`src/rtl/i2s_pkg.sv`:
```
// Shared types and constants for the I2S master transmitter.
// Format is Philips I2S unless I2S_TX_LJ_EN is defined (left-justified).
package i2s_pkg;

  typedef enum logic [1:0] {
    StIdle,
    StRun,
    StStop
  } i2s_state_e;

  function automatic int unsigned frame_bits(int unsigned slot_bits);
    return 2 * slot_bits;
  endfunction

`ifdef I2S_TX_LJ_EN
  localparam bit LeftJustified = 1'b1;
`else
  localparam bit LeftJustified = 1'b0;
`endif

endpackage

```
`src/rtl/i2s_sck_gen.sv`:
```
// SCK divider: toggles sck every SCK_HALF cycles while run is high and
// flags the cycle before each falling/rising edge.
module i2s_sck_gen #(
  parameter int unsigned SCK_HALF = 2
) (
  input  logic clk_12M,
  input  logic rst,
  input  logic run,
  output logic sck,
  output logic fall,
  output logic rise
);

  localparam int unsigned CW = (SCK_HALF > 1) ? $clog2(SCK_HALF) : 1;

  logic [CW-1:0] div_q;
  logic          sck_q;
  logic          wrap;

  assign wrap = (div_q == CW'(SCK_HALF - 1));

  always_ff @(posedge clk_12M or posedge rst) begin
    if (rst) begin
      div_q <= '0;
      sck_q <= 1'b0;
    end else if (!run) begin
      div_q <= '0;
      sck_q <= 1'b0;
    end else if (wrap) begin
      div_q <= '0;
      sck_q <= ~sck_q;
    end else begin
      div_q <= div_q + 1'b1;
    end
  end

  assign sck  = sck_q;
  assign fall = wrap && sck_q;
  assign rise = wrap && !sck_q;

endmodule

```
`src/rtl/i2s_master_tx.sv`:
```
// I2S bus-master transmitter: one-deep sample-pair holding register feeding a
// frame shift register. Define I2S_TX_LJ_EN for left-justified output.
module i2s_master_tx
  import i2s_pkg::*;
#(
  parameter int unsigned DATA_WIDTH = 16,
  parameter int unsigned SLOT_BITS  = 32,
  parameter int unsigned SCK_HALF   = 2
) (
  input  logic                  clk_12M,
  input  logic                  rst,
  input  logic                  en,
  input  logic                  in_valid,
  output logic                  in_ready,
  input  logic [DATA_WIDTH-1:0] in_ldata,
  input  logic [DATA_WIDTH-1:0] in_rdata,
  output logic                  sck,
  output logic                  ws,
  output logic                  sda,
  output logic                  frame_start,
  output logic                  underflow
);

  localparam int unsigned FrameBits = frame_bits(SLOT_BITS);
  localparam int unsigned BW        = $clog2(FrameBits);

  i2s_state_e state_q, state_d;

  logic                  run, fall, rise;
  logic [BW-1:0]         b_q, b_d;
  logic                  first_q, first_d;
  logic [FrameBits-1:0]  sr_q, sr_d, frame_word;
  logic [SLOT_BITS-1:0]  lslot, rslot;
  logic                  hold_full_q, hold_full_d, ready_q;
  logic [DATA_WIDTH-1:0] hold_l_q, hold_r_q;
  logic                  ws_q, ws_d, sda_q, sda_d, fs_q, fs_d, uf_q, uf_d;
  logic                  boundary, accept;

  // In STOP, drop run on the rise strobe so sck stays low and the divider clears.
  assign run = (state_q == StRun) || ((state_q == StStop) && !rise);

  i2s_sck_gen #(
    .SCK_HALF(SCK_HALF)
  ) u_sck_gen (
    .clk_12M(clk_12M),
    .rst    (rst),
    .run    (run),
    .sck    (sck),
    .fall   (fall),
    .rise   (rise)
  );

  assign accept   = in_valid && ready_q;
  assign boundary = first_q || (b_q == BW'(FrameBits - 1));

  always_ff @(posedge clk_12M or posedge rst) begin
    if (rst) state_q <= StIdle;
    else     state_q <= state_d;
  end

  always_comb begin
    state_d = state_q;
    unique case (state_q)
      StIdle:  if (en) state_d = StRun;
      StRun:   if (fall && boundary && !en) state_d = StStop;
      StStop:  if (rise) state_d = StIdle;
      default: state_d = StIdle;
    endcase
  end

  always_comb begin
    lslot = '0;
    rslot = '0;
    if (hold_full_q) begin
      lslot[SLOT_BITS-1 -: DATA_WIDTH] = hold_l_q;
      rslot[SLOT_BITS-1 -: DATA_WIDTH] = hold_r_q;
    end
    frame_word = {lslot, rslot};
    // Philips format delays the data one SCK behind the ws transition.
    if (!LeftJustified) frame_word = frame_word >> 1;
  end

  always_comb begin
    b_d         = b_q;
    first_d     = first_q;
    sr_d        = sr_q;
    ws_d        = ws_q;
    sda_d       = sda_q;
    fs_d        = 1'b0;
    uf_d        = 1'b0;
    hold_full_d = hold_full_q;
    if (state_q == StIdle) begin
      b_d     = '0;
      first_d = en;
      ws_d    = 1'b0;
      sda_d   = 1'b0;
      sr_d    = '0;
    end else if ((state_q == StRun) && fall) begin
      first_d = 1'b0;
      if (boundary) begin
        b_d = '0;
        if (en) begin
          sda_d       = frame_word[FrameBits-1];
          sr_d        = frame_word << 1;
          fs_d        = 1'b1;
          uf_d        = !hold_full_q;
          hold_full_d = 1'b0;
        end else begin
          sda_d = 1'b0;
          sr_d  = '0;
        end
      end else begin
        b_d   = b_q + 1'b1;
        sda_d = sr_q[FrameBits-1];
        sr_d  = sr_q << 1;
      end
      ws_d = (b_d >= BW'(SLOT_BITS));
    end
    if (accept) hold_full_d = 1'b1;
  end

  always_ff @(posedge clk_12M or posedge rst) begin
    if (rst) begin
      b_q         <= '0;
      first_q     <= 1'b0;
      sr_q        <= '0;
      hold_full_q <= 1'b0;
      ready_q     <= 1'b1;
      hold_l_q    <= '0;
      hold_r_q    <= '0;
      ws_q        <= 1'b0;
      sda_q       <= 1'b0;
      fs_q        <= 1'b0;
      uf_q        <= 1'b0;
    end else begin
      b_q         <= b_d;
      first_q     <= first_d;
      sr_q        <= sr_d;
      hold_full_q <= hold_full_d;
      ready_q     <= !hold_full_d;
      ws_q        <= ws_d;
      sda_q       <= sda_d;
      fs_q        <= fs_d;
      uf_q        <= uf_d;
      if (accept) begin
        hold_l_q <= in_ldata;
        hold_r_q <= in_rdata;
      end
    end
  end

  assign in_ready    = ready_q;
  assign ws          = ws_q;
  assign sda         = sda_q;
  assign frame_start = fs_q;
  assign underflow   = uf_q;

endmodule

```
`config.mk`:
```
export PLATFORM = asap7
export DESIGN_NAME = i2s_master_tx
export DESIGN_NICKNAME = d
export VERILOG_FILES = /design/src/rtl/i2s_pkg.sv /design/src/rtl/i2s_sck_gen.sv /design/src/rtl/i2s_master_tx.sv
export SDC_FILE = /design/constraint.sdc
export NUM_CORES = 1
export LEC_CHECK = 0
export BUFFER_PORTS_ARGS = -buffer_cell BUFx2_ASAP7_75t_R
export CAP_MARGIN = 20
export CORE_MARGIN = 1.2
export CORE_UTILIZATION = 40
export CORNER = TC
export DETAILED_ROUTE_END_ITERATION = 8
export PLACE_DENSITY = 0.61
export SYNTH_ARGS = -nofsm -noshare
export SYNTH_HDL_FRONTEND = slang
export SYNTH_SLANG_ARGS = --single-unit
```
`constraint.sdc`:
```
# times in ps, capacitances in fF
create_clock -name clk_12M -period 400 [get_ports clk_12M]
set_input_delay 80 -clock clk_12M [delete_from_list [all_inputs] [get_ports clk_12M]]
set_output_delay 80 -clock clk_12M [all_outputs]
set_load 1 [all_outputs]
```
== After elaboration in Yosys (flattened, before gate mapping) ==
Index checks and enable logic that the tools add are counted.
Storage, ports and cells
  input bits: 36
  output and inout port bits: 6
  flip-flop bits (word level): 113
  word-level logic and storage cells: 81
Cells by class
  $add $sub $neg: 2
  bitwise gates (word level): 1
  reductions and logical operators: 17
  order comparisons: 1
  muxes and demuxes: 39
  equality and inequality tests: 7
Operator list (number)
  two-way mux 64 bit: 4
  two-way mux 16 bit: 2
  two-way mux 6 bit: 5
  two-way mux 1 bit: 24
  logical AND 1 bit: 7
  adder 6 x 1 -> 6 bit, second input constant: 1
  equality test 6 bit, second input constant: 1
  >= comparator 6 bit, second input constant: 1
  two-way mux 2 bit: 3
  != test 2 bit, second input constant: 3
  case mux 2 bit (3 select lines): 1
  logical NOT 1 bit: 5
  AND reduction 3 bit: 1
  equality test 2 x 1 -> 1 bit, second input constant: 1
  equality test 2 bit, second input constant: 1
  logical NOT 2 bit: 1
  logical OR 1 bit: 2
  != test 2 x 1 -> 1 bit, second input constant: 1
  nonzero test 2 bit: 1
  adder 1 bit, second input constant: 1
  inverter 1 bit: 1

== Logic depth before layout (Yosys ltp) ==
Gate-level depths: netlist (run 1).
  word-level depth: 8
  depth in mapped cells: 5
  mapped depth without buffers: 4

== Hierarchy ==
Synthesis (run 1) repeated with hierarchy kept, for this count alone.
Second synthesis, totals
  cells, all modules: 382
  area total of the unflattened synthesis: 61.688 sq um
Modules (own cells, without submodules)
  i2s_master_tx: seq. area each 35.634 sq um, instances 1, area each 60.201 sq um, cells each 372
  i2s_sck_gen: seq. area each 0.758 sq um, instances 1, area each 1.487 sq um, cells each 10

== Worst setup path after synthesis (run 1) ==
OpenSTA, ideal clock, no wires.
  path kind: flip-flop to flip-flop
  start point: register u_sck_gen.div_q
  end point: register sr_q[16]
  arrival time: 241.1 ps
  slack: 138.1 ps
  cell stages (with the launch flop): 6
  clock period less this slack: 261.9 ps
  setup time: 20.8 ps
  data required time: 379.2 ps
  path buffers: 1
  path through: DFFASRHQNx1 NOR2x1 AND3x2 AND4x2 BUFx6f AO32x2
Between the ends
  cells in the longest elaborated chain, start to end: 3
Ends and longest elaborated chain
  start: declaration: line i2s_sck_gen.sv:16  | logic [CW-1:0] div_q;
  start signal: assignment: line i2s_sck_gen.sv:33  | div_q <= div_q + 1'b1;
  logical AND 1 bit: line i2s_sck_gen.sv:38  | assign fall = wrap && sck_q;
  logical AND 1 bit: line i2s_master_tx.sv:98  | end else if ((state_q == StRun) && fall) begin
  nonzero test 2 bit (no source line)
  end signal: assignment: line i2s_master_tx.sv:138  | sr_q <= sr_d;
  end: declaration: line i2s_master_tx.sv:32  | logic [FrameBits-1:0] sr_q, sr_d, frame_word;
No other way between the ends.
A chain may end at the register's enable or synchronous reset.

== Worst setup path after layout (run 1) ==
  start point: register u_sck_gen.div_q
  end point: register sr_q[59]
Same word-level chain as after synthesis.

==> results of run 1 <==
## worst min-delay path by stage
stage	end	slack (ps)	cells past startpoint
6_report	hold_l_q[2]$_DFFE_PP0P_	27	2
5_1_grt	hold_r_q[14]$_DFFE_PP0P_	26	2
4_1_cts	hold_l_q[4]$_DFFE_PP0P_	27	2
3_5_place_dp	sr_q[32]$_DFFE_PP0P_	59	1
3_3_place_gp	sr_q[32]$_DFFE_PP0P_	58	1
2_1_floorplan	sr_q[47]$_DFFE_PP0P_	55	1
## per-layer routing
layer	track usage	vias to the layer above	share of wire
M1	-	1414	-
M6	0	0	0
M2	0.146	2218	0.40
M7	0	-	0
M5	0.0237	0	0.038
M4	0.0192	36	0.080
M3	0.118	204	0.48
## area by class of cell
cell class	count	area [µm²]	share of cell area
Inverter	79	3.48	0.0489
Timing Repair Buffer	47	3.57	0.0501
Tap cell	90	2.62	0.0368
Clock inverter	1	0.0729	0.00102
Multi-Input combinational cell	160	19.1	0.268
Sequential cell	96	36.4	0.511
Clock buffer	15	1.82	0.0256
Tie cell	96	4.20	0.0589
## power by group
| group | internal, W | switching (W) |
|---|---|---|
| Clock | 0.0000839 | 0.0000892 |
| Combinational | 0.000178 | 0.000204 |
| Sequential | 0.000366 | 0.0000456 |
## cell usage in the layout, fill, tap and decap left out, types with 3 or more instances in the layout
master and instances:
AND2x2 5, AND3x1 3, AO21x1 34, AO222x2 31, BUFx2 43, BUFx3 5, BUFx4 9, DFFASRHQNx1 96
INVx1 78, NAND2x1 4, NOR2x1 5, OA211x2 3, OA21x2 37, OAI21x1 4, OAI22x1 16, OR4x1 3
TIEHIx1 96
## registers in the layout, summed over array words and instances (netlist names), 2 cells and up
signal / count
b_q: 6
hold_l_q: 16
hold_r_q: 16
sr_q: 48
state_q: 2
## Yosys cell counts, drive strengths merged
| master | count |
|---|---|
| AND2 | 5 |
| AO222 | 31 |
| DFFASRHQN | 96 |
| NAND2 | 4 |
| OR4 | 3 |
| XNOR2 | 1 |
| AOI21 | 2 |
| AO32 | 3 |
| OA21 | 37 |
| OAI22 | 16 |
| OR2 | 1 |
| AND4 | 2 |
| OA211 | 3 |
| TIEHI | 1 |
| BUF | 24 |
| NOR2 | 5 |
| AND3 | 4 |
| OAI21 | 4 |
| INV | 79 |
| AO31 | 1 |
| AOI221 | 1 |
| XOR2 | 1 |
| AO21 | 34 |
| OR5 | 2 |
## cells by family (layout without fill, tap and decap cells)
logic type	count (synthesis)	in the layout	synth area share
AND/OR/NAND/NOR	26	26	0.0398
flip-flops	96	96	0.596
XOR/XNOR	2	2	0.00525
buffers and inverters	103	142	0.0909
AO/OA/AOI/OAI	132	132	0.268
other	1	96	0.000716
## metrics by stage
stage | hold WS (ps) | utilization | total power (W)
final | 27.3 | 0.477 | 0.000967
after CTS | 27.2 | 0.477 | 0.000972
after floorplan | 55.5 | - | 0.000772
after global routing | 25.7 | 0.477 | 0.00101
after global placement | 57.8 | 0.464 | 0.000799
after detailed placement | 58.8 | 0.464 | 0.000803
==> flow_summary_export.csv, run 1 <==
group,metric,value,unit
status,status,"finished clean",
floorplan,start_util,0.408,
timing,final-hold-violation-count,0,
setup_path,crit_family,"simple AND/OR/NAND/NOR gates",
timing,skew,4.23,ps
setup_path,cp.depth,4,
clock_tree,cts_tree,"done",
setup_path,endpoint_kind,"register",
clock_tree,htreeDepth,3,
timing,setup_ws,85.6,ps
floorplan,die_h,14.8,µm
setup_path,startpoint,"u_sck_gen.div_q$_DFF_PP0_",
grt,grt_max_degree,49,
logic_synthesis,synth_cell_types,29,
placement,pre_cts_slack,91.5,ps
floorplan,num_io_pins,42,
clock_tree,clk_latency,65,ps
logic_synthesis,seq_area_frac_synth,0.596,
timing,fin_crit_sh,0.786,
logic_synthesis,netlist_instances,360,
route,drt_iter0_drc,137,
setup_path,path_max_fanout,32,
job,maxCapViolCount,0,
clock_tree,root_buffer,"BUFx4",
route,routed-wl-m4,85,µm
route,vias_per_cell,6.63,
clock_tree,clkSlewWorstSetupHoldPaths,27,ps
grt,grt_pass1_wl,1.72,mm
logic_synthesis,synth_warnings,1,
setup_path,critPathLaunchType,"register",
timing,setup_viol,0,
setup_path,cp_slowest_stage_delay,86,ps
layout,drive_above_1_share,0.298,
timing,slew_viol_final,0,
logic_synthesis,syn_area,61.1,µm²
timing,rsz0062_at_grt,"no",
setup_path,r2r-end,"sr_q[59]$_DFFE_PP0P_",
layout,fill_cells,755,
timing,relSlewSlack,0.416,
setup_path,r2r_slack,86,ps
setup_path,crit_chain,"NOR2x1, AND3x2, AND4x2, AO222x2",
layout,diodes,0,
logic_synthesis,ys_top_cells_by_area,"DFFASRHQNx1, AO222x2, OA21x2",
floorplan,core_area,150,µm²
layout,stdcell_count,584,
clock_tree,holdBufCountCts,0,
route,wirelength_m2,421,µm
placement,globalplace.congestion,0.533,
placement,dp_hpwl,702,µm
grt,overflow,0,
route,dr_total_vias,3872,
setup_path,reg2reg_depth,4,
floorplan,die_w,14.8,µm
clock_tree,clk_path_buf_depth,2,
route,wl_per_cell,1.81,µm
placement,postPlaceCellArea,69.4,µm²
layout,area_growth,16.7,%
clock_tree,clock_sinks,96,
setup_path,r2r-start,"u_sck_gen.div_q$_DFF_PP0_",
floorplan,rows,45,
setup_path,endpoint,"sr_q[59]$_DFFE_PP0P_",
floorplan,die_area,218,µm²
power_and_ir_drop,leakage,43.4,nW
grt,grt_pass1_vias,3530,
logic_synthesis,yosysTopAreaCellShare,0.596,
route,drtAntennaViolNets,0,
setup_path,worst_ep_arrival_time,361,ps
min_path,min_path_type,"input pin to async pin",
placement,port_buffers,41,
setup_path,required,447,ps
power_and_ir_drop,vdd_drop_max,3.40,mV
route,wirelength,1.06,mm
setup_path,path_buf_inv,0,
layout,nNetsFinal,525,
logic_synthesis,yosys.area.top_type,"DFFASRHQNx1",
placement,dpl.cell_count,568,
route,drc,0,
clock_tree,postCtsSetupBuffers,0,
timing,worst_pin_slew,187,ps
power_and_ir_drop,power_density,13600,nW/µm²
logic_synthesis,ys_ff_latch,96,
timing,tns,0,ps
route,dr.pass1.iters,4,
clock_tree,ctsResizeCount,0,
setup_path,path_class,"register to register",
timing,max_freq,3.18,GHz
logic_synthesis,avgSynthCellArea,0.170,µm²
setup_path,worst_path_max_delay_cell,"AND4x2",
route,wl_m3,510,µm
layout,fin_area,71.3,µm²
timing,layout_min_cycle_time,314,ps
grt,grt_usage,0.0624,
clock_tree,cts_buffers,9,
No activity file was read; power rests on OpenSTA's default activity.
==> run 2, diff against run 1 <==
ABC_AREA = 1   (was default)
clock period = 280 ps   (was 400 ps; I/O delays follow)
==> run 2 against run 1 <==
  * Worst hold slack got worse by 27 ps
  * Die area up 15%
  * Cell count is 23% higher
  * Clock skew grew 1.4 ps
  * Clock power rose by 32%
  * Count of clock-buffer cells in the layout shrank 4
  * Combinational power is 64% lower
  * Critical path type unchanged
  * Largest cell class unchanged
==> flow_summary_export.csv, run 2 <==
group,metric,value,unit
setup_path,r2r-start,"state_q[1]$_DFFE_PP0P_",
route,drt_iter0_drc,126,
grt,grt_usage,0.0602,
logic_synthesis,seq_area_frac_synth,0.505,
route,drtAntennaViolNets,0,
setup_path,worst_ep_arrival_time,328,ps
power_and_ir_drop,power_density,8990,nW/µm²
floorplan,die_area,250,µm²
route,vias_per_cell,6.04,
setup_path,required,338,ps
setup_path,endpoint_kind,"register",
logic_synthesis,netlist_instances,469,
clock_tree,clk_path_buf_depth,2,
timing,rsz0062_at_grt,"no",
power_and_ir_drop,leakage,60.8,nW
clock_tree,root_buffer,"BUFx4",
grt,grt_pass1_wl,1.97,mm
job,maxCapViolCount,0,
timing,final-hold-violation-count,0,
timing,whs,0.449,ps
placement,port_buffers,41,
layout,fin_area,84.1,µm²
placement,postPlaceCellArea,81.6,µm²
setup_path,r2r_slack,10,ps
timing,layout_min_cycle_time,270,ps
logic_synthesis,ys_ff_latch,96,
logic_synthesis,synthFlopType,"DFFASRHQNx1",
placement,globalplace.congestion,0.529,
logic_synthesis,synth.most_common_cell,"DFFASRHQNx1",
min_path,min_path_type,"input pin to async pin",
grt,grt_max_degree,67,
setup_path,r2r-end,"sr_q[46]$_DFFE_PP0P_",
logic_synthesis,avgSynthCellArea,0.154,µm²
logic_synthesis,yosysTopAreaCellShare,0.505,
route,wirelength,1.15,mm
logic_synthesis,synth_cell_types,28,
floorplan,rows,49,
timing,setup_ws,10.5,ps
floorplan,start_util,0.408,
setup_path,startpoint,"state_q[1]$_DFFE_PP0P_",
logic_synthesis,synthArstFlopShare,1.00,
setup_path,path_class,"register to register",
timing,worst_pin_slew,123,ps
floorplan,die_h,15.8,µm
setup_path,endpoint,"sr_q[46]$_DFFE_PP0P_",
power_and_ir_drop,vdd_drop_max,2.86,mV
logic_synthesis,yosys.area.top_type,"DFFASRHQNx1",
setup_path,reg2reg_depth,6,
layout,area_growth,16.8,%
logic_synthesis,synth_warnings,1,
layout,diodes,0,
floorplan,core_area,176,µm²
timing,slew_viol_final,0,
clock_tree,cts_buffers,9,
grt,overflow,0,
clock_tree,clkSlewWorstSetupHoldPaths,30,ps
placement,dp_hpwl,827,µm
timing,fin_crit_sh,0.963,
route,wl_per_cell,1.60,µm
timing,skew,5.63,ps
logic_synthesis,synthXorXnorAreaFrac,0.00668,
layout,fill_cells,896,
clock_tree,ctsResizeCount,0,
clock_tree,postCtsSetupBuffers,0,
floorplan,num_io_pins,42,
layout,nNetsFinal,653,
clock_tree,cts_tree,"done",
floorplan,die_w,15.8,µm
setup_path,path_max_fanout,17,
route,routed-wl-m4,95,µm
status,status,"finished clean",
logic_synthesis,synth_compound_area_frac,0.152,
clock_tree,htreeDepth,3,
layout,layout_common_cells,"DFFASRHQNx1, TIEHIx1, NOR2x1",
route,drc,0,
timing,relSlewSlack,0.617,
timing,setup_viol,0,
logic_synthesis,ys_top_cells_by_area,"DFFASRHQNx1, NOR2x1, AOI21x1",
layout,final_core_util,0.477,
logic_synthesis,synth_comb_area_leader,"simple AND/OR/NAND/NOR gates",
grt,grt_pass1_vias,4198,
logic_synthesis,yosys.area_share.simple,0.264,
placement,pre_cts_slack,14.0,ps
logic_synthesis,syn_area,72.0,µm²
logic_synthesis,ys_top_cells_by_count,"DFFASRHQNx1, NOR2x1, INVx1",
layout,drive_above_1_share,0.223,
layout,largestRegisters,"sr_q (48), hold_l_q (16), hold_r_q (16)",
layout,largest_reg_flops,48,
route,dr_total_vias,4348,
layout,top_register,"sr_q",
setup_path,critPathLaunchType,"register",
route,wirelength_m2,488,µm
logic_synthesis,synth_fa_ha_area_frac,0,
clock_tree,clock_sinks,96,
route,wl_m3,539,µm
clock_tree,clk_latency,68,ps
timing,max_freq,3.71,GHz
timing,tns,0,ps
route,dr.pass1.iters,4,
==> run 2: through the flow <==
step,total power [W],instances
6_report,0.000756,720
2_1_floorplan,0.000513,564
3_5_place_dp,0.000535,695
4_1_cts,0.000759,711
3_3_place_gp,0.000533,695
5_1_grt,0.000785,720
==> run 2: logic make-up (layout without fill, tap and decap cells) <==
family                    Yosys count  after routing
AOI/OAI and AO/OA                  97             97
other                               1             96
DFF                                96             96
buffers and inverters              80            138
xor gates and xnor gates            3              3
and+or+nand+nor                   192            192
==> run 2: worst min path at each step <==
stage	startpoint	end	slack, ps	depth (start not counted)
after floorplan	sr_q[31]$_DFFE_PP0P_	sr_q[32]$_DFFE_PP0P_	57	1
after global placement	sr_q[31]$_DFFE_PP0P_	sr_q[32]$_DFFE_PP0P_	58	1
after detailed placement	sr_q[31]$_DFFE_PP0P_	sr_q[32]$_DFFE_PP0P_	58	1
after CTS	in_rdata[4]	hold_r_q[4]$_DFFE_PP0P_	1	2
after global routing	in_rdata[5]	hold_r_q[5]$_DFFE_PP0P_	0.003	2
final	rst	sr_q[34]$_DFFE_PP0P_	0.4	2
==> run 2: area by class of cell <==
cell class / instances / area (µm²) / share of cell area
flip-flops and latches: 96 / 36.4 / 0.433
multi-input cells: 292 / 30.5 / 0.362
repair buffers: 70 / 5.98 / 0.0711
tie cells: 96 / 4.20 / 0.0499
well taps: 98 / 2.86 / 0.0340
inverters: 52 / 2.38 / 0.0282
clock buffers: 11 / 1.17 / 0.0139
clock inverters: 5 / 0.685 / 0.00815
==> run 2: per-layer routing <==
layer	vias up	track usage	part of all wire
M3	167	0.111	0.47
M2	2449	0.146	0.42
M5	0	0.0198	0.027
M6	0	0	0
M1	1704	-	-
M4	28	0.0208	0.082
M7	-	0	0
==> run 2: critical path: stages (launching register included) <==
cell and delay (ps):
DFFASRHQNx1 80, INVx2 21, NOR2x2 20, NAND2x2 29, INVx4 23, NAND2x2 56, OAI22x1 26
==> run 2: where the power goes <==
group	internal, W	total [W]	switching (W)
combinational	0.0000706	0.000137	0.0000660
sequential	0.000357	0.000390	0.0000334
clock	0.0000838	0.000229	0.000145
total	0.000511	0.000756	0.000245
==> run 2: repair_timing <==
action / in CTS / in global routing
hold endpoints to repair: 0 / 9
hold buffers: 0 / 9
setup endpoints to repair: 0 / 0
